## src/rtl/lfsr_pattern_gen_pkg.sv

```systemverilog
// rtl/lfsr_pattern_gen_pkg.sv - shared state encoding and default feedback constants for the pattern generator
package lfsr_pattern_gen_pkg;

    typedef enum logic [1:0] {
        S_IDLE = 2'd0,
        S_RUN  = 2'd1,
        S_STEP = 2'd2
    } state_t;

    localparam int          DEFAULT_WIDTH = 20;
    localparam logic [19:0] DEFAULT_TAPS  = 20'h167;

endpackage

```

## src/rtl/lfsr_next.sv

```systemverilog
// rtl/lfsr_next.sv - combinational shift/XOR step: next = (bits<<1) ^ (bits & TAPS), zero forced to 1
module lfsr_next
    import lfsr_pattern_gen_pkg::*;
#(
    parameter int               WIDTH = DEFAULT_WIDTH,
    parameter logic [WIDTH-1:0] TAPS  = WIDTH'(DEFAULT_TAPS)
) (
    input  logic [WIDTH-1:0] bits,
    output logic [WIDTH-1:0] next
);

    // An all-zero register would lock up, so it restarts the sequence at 1.
    always_comb begin
        if (bits == '0) begin
            next = WIDTH'(1);
        end else begin
            next = {bits[WIDTH-2:0], 1'b0} ^ (bits & TAPS);
        end
    end

endmodule

```

## src/rtl/lfsr_pattern_gen.sv

```systemverilog
// rtl/lfsr_pattern_gen.sv - pattern generator top: run/step/hold control, MSB-event counter, flags, residue, seed match
module lfsr_pattern_gen
    import lfsr_pattern_gen_pkg::*;
#(
    parameter int               WIDTH     = DEFAULT_WIDTH,
    parameter logic [WIDTH-1:0] TAPS      = WIDTH'(DEFAULT_TAPS),
    parameter int               COUNT_W   = 16,
    parameter int               COUNT_SAT = 0,
    parameter int               MOD_A     = 3,
    parameter int               MOD_B     = 5,
    parameter int               MOD_C     = 13,
    parameter int               RES_W     = $clog2(MOD_C)
) (
    input  logic               Clk,
    input  logic               Rst_n,
    input  logic               Run,
    input  logic               Step,
    output logic               Step_ack,
    input  logic               Load,
    input  logic [WIDTH-1:0]   Seed,
    output logic [WIDTH-1:0]   Bits,
    output logic [COUNT_W-1:0] Count,
    output logic               Wrap,
    output logic               Flag_a,
    output logic               Flag_b,
    output logic [RES_W-1:0]   Residue,
    output logic               Match,
    output logic               Busy
);

    localparam logic [COUNT_W-1:0] COUNT_PRE_MAX = {{(COUNT_W-1){1'b1}}, 1'b0};

    state_t             state, state_nxt;
    logic               step_armed;
    logic               do_step;
    logic [WIDTH-1:0]   next_bits;
    logic [WIDTH-1:0]   new_bits;
    logic [WIDTH-1:0]   seed_q;
    logic               new_flag_a, new_flag_b, new_match;
    logic [RES_W-1:0]   new_residue;

    lfsr_next #(.WIDTH(WIDTH), .TAPS(TAPS)) u_next (
        .bits (Bits),
        .next (next_bits)
    );

    always_comb begin
        state_nxt = state;
        do_step   = 1'b0;
        unique case (state)
            S_IDLE: begin
                if (Run) begin
                    state_nxt = S_RUN;
                    do_step   = 1'b1;
                end else if (Step && step_armed) begin
                    state_nxt = S_STEP;
                end
            end
            S_RUN: begin
                if (Run) do_step = 1'b1;
                else     state_nxt = S_IDLE;
            end
            S_STEP: begin
                do_step   = 1'b1;
                state_nxt = S_IDLE;
            end
            default: state_nxt = S_IDLE;
        endcase
        if (Load) begin
            state_nxt = S_IDLE;
            do_step   = 1'b0;
        end
    end

    // Flags and residue track whatever value lands in Bits this edge.
    always_comb begin
        new_bits    = Load ? Seed : next_bits;
        new_flag_a  = (new_bits % WIDTH'(MOD_A)) == '0;
        new_flag_b  = (new_bits % WIDTH'(MOD_B)) == '0;
        new_residue = RES_W'(new_bits % WIDTH'(MOD_C));
        new_match   = (next_bits == seed_q) || ((seed_q == '0) && (next_bits == WIDTH'(1)));
    end

    assign Busy = (state == S_RUN) || (state == S_STEP);

    always_ff @(posedge Clk or negedge Rst_n) begin
        if (!Rst_n) begin
            state      <= S_IDLE;
            step_armed <= 1'b1;
            Bits       <= '0;
            seed_q     <= '0;
            Count      <= '0;
            Wrap       <= 1'b0;
            Flag_a     <= 1'b0;
            Flag_b     <= 1'b0;
            Residue    <= '0;
            Match      <= 1'b0;
            Step_ack   <= 1'b0;
        end else begin
            state    <= state_nxt;
            Match    <= 1'b0;
            Step_ack <= 1'b0;
            if (Load || do_step) begin
                Bits    <= new_bits;
                Flag_a  <= new_flag_a;
                Flag_b  <= new_flag_b;
                Residue <= new_residue;
            end
            if (Load) begin
                seed_q     <= Seed;
                Count      <= '0;
                Wrap       <= 1'b0;
                step_armed <= !Step;
            end else begin
                // A held Step must be seen low before another request is taken.
                if (state == S_STEP)  step_armed <= 1'b0;
                else if (!Step)       step_armed <= 1'b1;
                if (do_step) begin
                    Match    <= new_match;
                    Step_ack <= (state == S_STEP);
                    if (next_bits[WIDTH-1]) begin
                        if (Count != '1) begin
                            Count <= Count + COUNT_W'(1);
                            if ((COUNT_SAT != 0) && (Count == COUNT_PRE_MAX)) Wrap <= 1'b1;
                        end else begin
                            Wrap <= 1'b1;
                            if (COUNT_SAT == 0) Count <= '0;
                        end
                    end
                end
            end
        end
    end

endmodule

```

## config.mk

```make
export PLATFORM = ihp-sg13g2
export DESIGN_NAME = lfsr_pattern_gen
export DESIGN_NICKNAME = d
export VERILOG_FILES = /design/src/rtl/lfsr_pattern_gen_pkg.sv /design/src/rtl/lfsr_next.sv /design/src/rtl/lfsr_pattern_gen.sv
export SDC_FILE = /design/constraint.sdc
export NUM_CORES = 1
export LEC_CHECK = 0
export BUFFER_PORTS_ARGS = -buffer_cell sg13g2_buf_2
export CAP_MARGIN = 10
export CORE_MARGIN = 35
export CORE_UTILIZATION = 50
export DETAILED_ROUTE_END_ITERATION = 10
export PLACE_DENSITY = 0.7
export SLEW_MARGIN = 10
export SYNTH_ARGS = -nofsm -noshare
export SYNTH_HDL_FRONTEND = slang
export SYNTH_SLANG_ARGS = --single-unit
```

## constraint.sdc

```tcl
create_clock -name Clk -period 7.9 [get_ports Clk]
set_input_delay 0.79 -clock Clk [delete_from_list [all_inputs] [get_ports Clk]]
set_output_delay 0.79 -clock Clk [all_outputs]
set_load 0.01 [all_outputs]
```

Word-level counts from Yosys, hierarchy flattened
Index checks and enable logic that the tools add are counted.
- bits in writable memories: 0
- bits in latches: 0
- logic and storage cells: 67
- memory bits (read-only): 0
- output and inout port bits: 46
- flip-flop bits (word level): 68
- input bits: 25
- memories kept: 0
- equality and inequality tests: 9
- multiplexer cells: 25
- order comparisons: 0
- shift operators: 0
- multiply operators: 0
- reductions and logical operators: 17
- add/sub/neg operators: 1
- div/mod/pow operators: 3
- bitwise gates (word level): 1
- operators by type and width (kind ; count):
    zero test 20 bit ; 4
    2-to-1 mux 16 bit ; 4
    2-to-1 mux 20 bit ; 2
    equality test 20 x 1 -> 1 bit, second input constant ; 1
    equality test 20 bit ; 1
    remainder unit 20 x 2 -> 20 bit, second input constant ; 1
    remainder unit 20 x 3 -> 20 bit, second input constant ; 1
    remainder unit 20 x 4 -> 20 bit, second input constant ; 1
    XOR 20 x 9 -> 20 bit ; 1
    adder 16 x 1 -> 16 bit, second input constant ; 1
    != test 16 bit, second input constant ; 1
    2-to-1 mux 1 bit ; 13
    2-to-1 mux 2 bit ; 4
    != test 4 bit, second input constant ; 1
    one-hot mux 2 bit (2 select lines) ; 1
    AND reduction 2 bit ; 2
    nonzero test 2 bit ; 2
    logical OR 1 bit ; 3
    != test 3 x 1 -> 1 bit, second input constant ; 1
    != test 3 bit, second input constant ; 1
    AND reduction 3 bit ; 1
    equality test 2 x 1 -> 1 bit, second input constant ; 1
    equality test 2 bit, second input constant ; 1
    logical AND 1 bit ; 2
    5 further kinds ; 5

Logic depth before layout (Yosys ltp)
Gate-level depths: netlist of run 1.
- word-level depth: 7
- depth in mapped cells: 47
- mapped depth without buffers: 30

Hierarchy
From an unflattened synthesis of run 1, not the netlist that was laid out.
- cell total of the unflattened synthesis: 1470
- area total of the unflattened synthesis: 17670.8 µm²
- by module, submodules not included (module ; cells an instance ; times used ; area each (µm²) ; seq. area each (µm²)):
    lfsr_pattern_gen ; 1444 ; 1 ; 17373.2 ; 3331.2
    lfsr_next ; 26 ; 1 ; 297.6 ; 0.0

Worst setup path after synthesis of run 1
No wires, ideal clock.
- path kind: input to register
- from: input Load
- to: register Residue[3]
- data required time: 7.778 ns
- path slack: 1.889 ns
- buffers on the path: 16
- stages on the path: 45
- setup time: 0.122 ns
- arrival: 5.890 ns
- cell sequence: buf_16 buf_16 mux2_1 buf_4 buf_8 mux2_1 a221oi_1 and2_1 buf_8 nand4_1 a221oi_1 or4_2 buf_8 a22oi_1 a221oi_1 buf_4 a21o_1 a21oi_1 [9 not listed] buf_4 a221oi_1 buf_4 nand4_1 buf_2 a221oi_1 buf_4 a22oi_1 a21o_1 buf_2 a21o_1 buf_2 a21o_2 nor4_1 or4_1 mux2_1 mux2_1 mux2_1
- cells in the longest elaborated chain, start to end: 2
- elaborated cells between the ends (all ways): 4
- classes of those cells: div: 1; mux: 2; reduce/logical: 1
- RTL lines (what ; RTL line ; text):
    from (decl) ; lfsr_pattern_gen.sv:19 ; input logic Load,
    2-to-1 mux 20 bit / 2-to-1 mux 1 bit (equally long branches) ; lfsr_pattern_gen.sv:77, lfsr_pattern_gen.sv:69 ;
    remainder unit 20 x 4 -> 20 bit / logical OR 1 bit (equally long branches) ; lfsr_pattern_gen.sv:80, lfsr_pattern_gen.sv:103 ;
    to (signal assigned) ; lfsr_pattern_gen.sv:107 ; Residue <= new_residue;
    to (decl) ; lfsr_pattern_gen.sv:26 ; output logic [RES_W-1:0] Residue,
Parallel ways exist; a longest one is shown, timed or not.
A chain may end at the register's enable or synchronous reset.

Worst setup path after layout of run 1
Ends and elaborated chain as after synthesis.

==> results.yml, run 1 <==
clock_network:
  postCtsSetupRepairBufs: 0
  clockRootBuffer: "buf_8"
  post_cts_resized: 0
  cts_tree: "built"
  clockBufferDepth: 2
  htree_num_levels: 4
  path_clk_slew_ns: 0.03
  clock_latency_ns: 0.29
  postCtsHoldBufs: 0
  cts_buffers: 17
  cts.sinks: 68
min_path:
  hp-class: "flip-flop to flip-flop"
  worstHoldEndpoint: "state[1]"
  hold_start: "step_armed"
  hold_depth: 1
timing:
  fin_setup_tns_ns: 0
  final-hold-violation-count: 0
  setup_viol: 0
  worstMarginPinSlew_ns: 0.521
  slew_headroom: 0.792
  slew_viol_final: 0
  period_share: 0.922
  drv_fanout: 1
  fin_worst_skew_ns: 0.00545
  rsz0062_at_grt: "false"
  fmax_mhz: 137
  period_minus_slack_ns: 7.28
flow_run:
  maxCapViolCount: 0
yosys:
  syn_area_per_cell_um2: 12.2
  postSynthCellCount: 1509
  synth_mux_area_frac: 0.0348
  synth_compound_area_frac: 0.267
  ys_types: 45
  syn_area_um2: 18400
  seq_area_frac_synth: 0.181
  synthXorXnorAreaFrac: 0.0521
  ys_seq_elements: 68
  ys.flop_type: "dfrbpq_1"
  synth_comb_area_leader: "simple AND/OR/NAND/NOR gates"
  synth_area_leaders: "dfrbpq_1 18%, o21ai_1 6.7%, a21oi_1 5.8%"
  yosys.area_share.simple: 0.348
  ys_warn_count: 1
  yosysTopAreaCell: "dfrbpq_1"
  synth_nets: 1534
  yosys.area.top_type_share: 0.181
floorplanning:
  io_pins: 71
  rows: 49
  die_h_um: 262
  initial_utilization: 0.518
  taps: 0
  core_um2: 35500
  die_x_um: 262
  dieArea_um2: 68500
critical_path:
  ff2ff_setup_slack_ns: 1.07
  path_delay_family: "compound AO/OA/AOI/OAI gates"
  crit_buf_inv: 8
  r2r_end: "Residue[3]"
  arrival_ns: 7.46
  max_stage_delay_ns: 0.37
  end_kind: "flip-flop"
  rr_startpoint: "Bits[15]"
  cp_data_required_time_ns: 8.07
  cp_slowest_cell: "a221oi_1"
  startpoint_type: "input port"
  path_max_fanout: 8
  crit_type: "input port to flip-flop"
  rr_worst_depth: 35
layout:
  multiInputGateArea_um2: 12900
  final_cell_count_no_fill: 1568
  layout.nets: 1583
  area_delta_synth_final_pct: 2.59
  utilization: 0.531
  ff_latch_area_um2: 3330
  n_fill_cell: 2129
  final_common_cell: "buf_1"
  n_antenna_cell: 0
  drive_above_1_share: 0.101
  final_cell_mix: "142 x buf_1, 138 x nor2_1, 135 x o21ai_1"
routing:
  ant_nets: 0
  wl_per_cell_um: 26.9
  dr.pass1.iters: 5
  drt_iter0_drc: 840
  wl_metal4_mm: 2.19
  drt-total-wl_mm: 42.2
  drcViolationCount: 0
  wl_metal2_mm: 21.4
  avgViaCountPerCell: 7.30
  routed.top_layer: "Metal5"
  wl_metal3_mm: 18.6
  vias: 11447
global_route:
  grt_pass1_wl_mm: 67.6
  grt_max_degree: 17
  globalRouteTotalUtil: 0.0779
  grt_overflow: 0
  antenna_found_initial: 0
  grt_pass1_vias: 10793
run_status:
  violations: "fanout limit"
  status: "complete, but fails checks"
placement:
  io_buffers: 70
  hpwl_mm: 34.2
  globalplace.congestion: 0.507
  dp.cells: 1537
state kept, by name (all words and copies together), names as in the netlist:
signal / count
Bits: 20
Count: 16
Flag_a: 1
Flag_b: 1
Match: 1
Residue: 4
Step_ack: 1
Wrap: 1
seed_q: 20
state: 2
step_armed: 1
metrics by stage:
| stage | area [µm²] | worst slack [ns] | hold WS, ns |
|---|---|---|---|
| 5_1_grt | 18900 | 0.0448 | 0.267 |
| 3_3_place_gp | 18000 | 0.583 | 0.243 |
| 4_1_cts | 18800 | 0.716 | 0.253 |
| 3_5_place_dp | 18000 | 0.418 | 0.255 |
| 6_report | 18900 | 0.616 | 0.252 |
| 2_1_floorplan | 18400 | 1.89 | 0.237 |
cells by family after synthesis:
| family | Yosys count |
|---|---|
| buffers and inverters | 204 |
| XOR/XNOR | 66 |
| multiplexers | 34 |
| AND/OR/NAND/NOR | 682 |
| AO/OA/AOI/OAI | 455 |
| flip-flops | 68 |
routing by layer:
layer	vias to the layer above	GRT usage
Metal2	5352	0.196
Metal1	5618	-
Metal3	473	0.122
Metal4	4	0.000678
Metal5	-	0
synthesized netlist by cell type, types with 27 or more instances:
cell type	instances
a21o_1	63
a21oi_1	118
a221oi_1	60
a22oi_1	54
and2_1	51
buf_1	96
buf_2	43
dfrbpq_1	68
mux2_1	32
nand2_1	114
nand2b_1	27
nand3_1	79
nand4_1	36
nor2_1	138
nor3_1	57
nor4_1	35
o21ai_1	135
xnor2_1	46
final cells by class:
class	instances	share of cell area
multi-input cells	1237	0.684
clock buffers	17	0.0397
clock inverters	12	0.00346
inverters	19	0.00587
repair buffers	215	0.0898
flip-flops and latches	68	0.177
worst reg2reg max path, delay by kind of cell, from the launching register on:
kind                   cells  stage delay, ns
buffers and inverters      6            1.00
AO/OA/AOI/OAI             15            2.93
multiplexers               5            0.88
AND/OR/NAND/NOR            9            1.65
flip-flops                 1            0.26
worst max-delay path by stage:
| stage | slack [ns] | cells past startpoint | end | from |
|---|---|---|---|---|
| 2_1_floorplan | 1.89 | 45 | Residue[3] | Load |
| 3_3_place_gp | 0.58 | 36 | Residue[3] | Load |
| 3_5_place_dp | 0.42 | 34 | Residue[3] | Load |
| 4_1_cts | 0.72 | 35 | Residue[3] | Load |
| 5_1_grt | 0.04 | 35 | Residue[3] | Load |
| 6_report | 0.62 | 37 | Residue[3] | Load |
Power of run 1 is not shown: default switching activity piles up to over one toggle a cycle in this logic, so the estimate is an artifact.
==> run 2: changes to the inputs <==
- BUFFER_PORTS_ARGS: -buffer_cell sg13g2_buf_2 -> not set
- DONT_BUFFER_PORTS: not set -> 1
- PLACE_DENSITY: 0.7 -> 0.68
==> run 2 against run 1 <==
- the flow still finishes with violations (fanout limit)
- flip-flop and latch count unchanged
- first-iteration DRC count down 0.83%
- via count is 3.3% lower
- register-to-register slack got worse by 0.20 ns
==> results.yml, run 2 (same netlist as run 1, synthesis figures left out) <==
timing:
  slew_viol_final: 0
  fmax_mhz: 139
  fin_setup_tns_ns: 0
  setup_viol: 0
  period_share: 0.911
  fin_worst_skew_ns: 0.00398
  slew_headroom: 0.774
  fin_ws_ns: 0.700
  final-hold-violation-count: 0
  period_minus_slack_ns: 7.20
  drv_fanout: 1
  worstMarginPinSlew_ns: 0.568
  rsz0062_at_grt: "false"
floorplanning:
  initial_utilization: 0.518
  taps: 0
  dieArea_um2: 68500
  die_x_um: 262
  core_um2: 35500
  die_h_um: 262
  rows: 49
  io_pins: 71
clock_network:
  post_cts_resized: 0
  clockBufferDepth: 2
  postCtsHoldBufs: 0
  clock_latency_ns: 0.29
  postCtsSetupRepairBufs: 0
  clockRootBuffer: "buf_8"
  path_clk_slew_ns: 0.03
  cts_buffers: 17
  htree_num_levels: 4
  cts_tree: "built"
  cts.sinks: 68
routing:
  dr.pass1.iters: 5
  wl_metal4_mm: 2.16
  wl_metal2_mm: 20.9
  ant_nets: 0
  drcViolationCount: 0
  wl_metal3_mm: 18.0
  routed.top_layer: "Metal5"
  avgViaCountPerCell: 7.55
  vias: 11066
  drt-total-wl_mm: 41.2
  drt_iter0_drc: 833
  wl_per_cell_um: 28.1
placement:
  dp_slack_ns: 0.497
  io_buffers: 0
  hpwl_mm: 32.8
  placed_area_um2: 17200
  globalplace.congestion: 0.499
flow_run:
  maxCapViolCount: 0
layout:
  n_antenna_cell: 0
  final_common_cell: "nor2_1"
  top_regs: "Bits x20, seed_q x20, Count x16"
  design_area_um2: 18000
  final_cell_mix: "138 x nor2_1, 135 x o21ai_1, 118 x a21oi_1"
  drive_above_1_share: 0.0580
  layout.nets: 1481
  area_delta_synth_final_pct: -2.16
critical_path:
  arrival_ns: 7.36
  startpoint_type: "input port"
  cp-startpoint: "Load"
  cp_slowest_cell: "a221oi_1"
  crit_type: "input port to flip-flop"
  ff2ff_setup_slack_ns: 0.87
  worstSetupEndpoint: "Residue[1]"
  max_stage_delay_ns: 0.41
  r2r_end: "Residue[1]"
  rr_worst_depth: 36
  cp_common_cell: "a221oi_1"
  cp_data_required_time_ns: 8.06
  path_max_fanout: 77
  end_kind: "flip-flop"
  rr_startpoint: "Bits[15]"
global_route:
  grt_pass1_wl_mm: 66.0
  grt_overflow: 0
  grt_max_degree: 78
  globalRouteTotalUtil: 0.0767
  antenna_found_initial: 0
  grt_pass1_vias: 10324
run_status:
  status: "complete, but fails checks"
  violations: "fanout limit"
min_path:
  hp-class: "flip-flop to flip-flop"
[run 2: cell count changes in the layout (fill, tap and decap cells not counted), sizes merged]
| cell | previous run | this run |
|---|---|---|
| buf | 232 | 130 |
[run 2: worst max-delay path, delay by kind of cell]
| kind | cells | cell delay [ns] |
|---|---|---|
| compound gates | 16 | 3.22 |
| mux | 2 | 0.34 |
| buf+inv | 7 | 1.30 |
| simple gates | 11 | 1.69 |
[run 2: how the worst min path moves through the flow]
| stage | slack, ns | cells past startpoint | end | startpoint |
|---|---|---|---|---|
| 2_1_floorplan | 0.24 | 1 | state[1] | step_armed |
| 3_3_place_gp | 0.24 | 1 | state[1] | step_armed |
| 3_5_place_dp | 0.24 | 1 | state[1] | step_armed |
| 4_1_cts | 0.24 | 1 | state[1] | step_armed |
| 5_1_grt | 0.26 | 1 | state[1] | step_armed |
| 6_report | 0.25 | 1 | state[1] | step_armed |
[run 2: layout make-up]
class | instances | area, µm²
Clock inverter | 12 | 65.3
Sequential cell | 68 | 3330
Clock buffer | 17 | 749
Inverter | 19 | 111
Multi-Input combinational cell | 1237 | 12900
Timing Repair Buffer | 113 | 820
Fill cell | 2116 | 17500
[run 2: metal layers]
| metal | up-vias | track usage |
|---|---|---|
| Metal2 | 5225 | 0.196 |
| Metal3 | 429 | 0.118 |
| Metal4 | 6 | 0 |
| Metal1 | 5406 | - |
| Metal5 | - | 0 |
[run 2: metrics by stage]
stage,hold WS [ns],util,cells
finish,0.254,0.507,1466
CTS,0.244,0.507,1466
global route,0.259,0.507,1466
detailed placement,0.243,0.484,1437
floorplan,0.237,-,1509
global placement,0.242,0.484,1437
Power of run 2 is left out for the same reason.
==> run 3: changes to the inputs <==
- CTS_BUF_LIST: not set -> sg13g2_buf_8
- clock period: 7.9 -> 8.3 ns (I/O delays scaled with it)
==> run 3 against run 2 <==
- the flow still finishes with violations (fanout limit)
- critical path depth fell by 1
- clock skew shrank 0.00061 ns
- count of clock-buffer cells in the layout did not move
- die area did not move
- setup slack gained 0.17 ns
- sequential share of layout area up 0.35 points
- non-clock buffer count increased by 2
- worst hold slack lost 0.0028 ns
- via count decreased by 0.46%
- flip-flop and latch count unchanged
- first-iteration DRC count decreased by 8.9%
- register-to-register slack gained 0.30 ns
- critical path type unchanged
- critical endpoint is now Residue[3]
- largest cell class unchanged
==> results.yml, run 3 (same netlist as run 1, synthesis figures left out) <==
run_status:
  status: "complete, but fails checks"
  violations: "fanout limit"
critical_path:
  max_stage_delay_ns: 0.45
  cp_data_required_time_ns: 8.41
  path_max_fanout: 77
  cp_slowest_cell: "a221oi_1"
  rr_startpoint: "Bits[13]"
  rr_worst_depth: 35
  crit_type: "input port to flip-flop"
  arrival_ns: 7.54
  startpoint_type: "input port"
  r2r_end: "Residue[3]"
  ff2ff_setup_slack_ns: 1.17
  end_kind: "flip-flop"
placement:
  io_buffers: 0
  dp_slack_ns: 0.826
  hpwl_mm: 32.6
  globalplace.congestion: 0.498
clock_network:
  htree_num_levels: 4
  cts.sinks: 68
  post_cts_resized: 0
  clockBufferDepth: 2
  clock_latency_ns: 0.23
  clockRootBuffer: "buf_8"
  postCtsSetupRepairBufs: 0
  cts_buffers: 17
  path_clk_slew_ns: 0.03
  cts_tree: "built"
  postCtsHoldBufs: 0
layout:
  layout.nets: 1483
  n_antenna_cell: 0
  drive_above_1_share: 0.0579
  top_regs: "Bits x20, seed_q x20, Count x16"
  final_cell_mix: "138 x nor2_1, 135 x o21ai_1, 118 x a21oi_1"
  final_common_cell: "nor2_1"
  area_delta_synth_final_pct: -3.98
global_route:
  globalRouteTotalUtil: 0.0757
  grt_pass1_wl_mm: 65.2
  grt_overflow: 0
  grt_max_degree: 78
  antenna_found_initial: 0
  grt_pass1_vias: 10315
routing:
  drt-total-wl_mm: 40.9
  drcViolationCount: 0
  wl_metal2_mm: 20.6
  wl_metal4_mm: 2.11
  wl_metal3_mm: 18.2
  vias: 11015
  wl_per_cell_um: 27.8
  dr.pass1.iters: 5
  avgViaCountPerCell: 7.50
  ant_nets: 0
  drt_iter0_drc: 759
timing:
  slew_viol_final: 0
  fin_setup_tns_ns: 0
  period_minus_slack_ns: 7.43
  worstMarginPinSlew_ns: 0.545
  slew_headroom: 0.782
  fin_worst_skew_ns: 0.00336
  fin_ws_ns: 0.874
  drv_fanout: 1
  setup_viol: 0
  period_share: 0.895
  final-hold-violation-count: 0
  rsz0062_at_grt: "false"
  fmax_mhz: 135
flow_run:
  maxCapViolCount: 0
min_path:
  hp-class: "flip-flop to flip-flop"
  worstHoldEndpoint: "state[1]"
  hold_start: "step_armed"
  hold_depth: 1
floorplanning:
  die_h_um: 262
  core_um2: 35500
  rows: 49
  taps: 0
  io_pins: 71
  die_x_um: 262
  initial_utilization: 0.518
  dieArea_um2: 68500
==> run 3: worst max-delay path: cells and delay by family <==
| kind | cells | cell delay, ns |
|---|---|---|
| and+or+nand+nor | 12 | 2.11 |
| muxes | 6 | 0.98 |
| buffers and inverters | 5 | 0.93 |
| AOI/OAI and AO/OA | 12 | 2.68 |
==> run 3: worst max-delay path by stage <==
stage,to,start,slack [ns],cells after the start
2_1_floorplan,Residue[3],Load,2.25,45
4_1_cts,Residue[3],Load,1.06,35
5_1_grt,Residue[2],Load,0.30,36
6_report,Residue[3],Load,0.87,35
3_3_place_gp,Residue[3],Load,1.00,36
3_5_place_dp,Residue[3],Load,0.83,35
==> run 3: cell type report <==
type / count / area, µm²
fillers: 2224 / 17800
multi-input cells: 1237 / 12900
flip-flops and latches: 68 / 3330
repair buffers: 115 / 835
clock buffers: 17 / 401
inverters: 19 / 111
clock inverters: 12 / 65.3
==> run 3: metrics by stage <==
step                hold slack, ns   util  instance area (µm²)  cells
floorplan                    0.237      -                18400   1509
global placement             0.243  0.484                17200   1439
detailed placement           0.243  0.484                17200   1439
CTS                          0.249  0.497                17600   1468
global route                 0.265  0.497                17600   1468
finish                       0.252  0.497                17600   1468
==> run 3: routing by layer <==
| metal | part of all wire | global-route usage |
|---|---|---|
| Metal3 | 0.44 | 0.119 |
| Metal2 | 0.50 | 0.190 |
| Metal4 | 0.052 | 0.00111 |
| Metal5 | 0.00047 | 0 |
Power of run 3 is left out for the same reason.
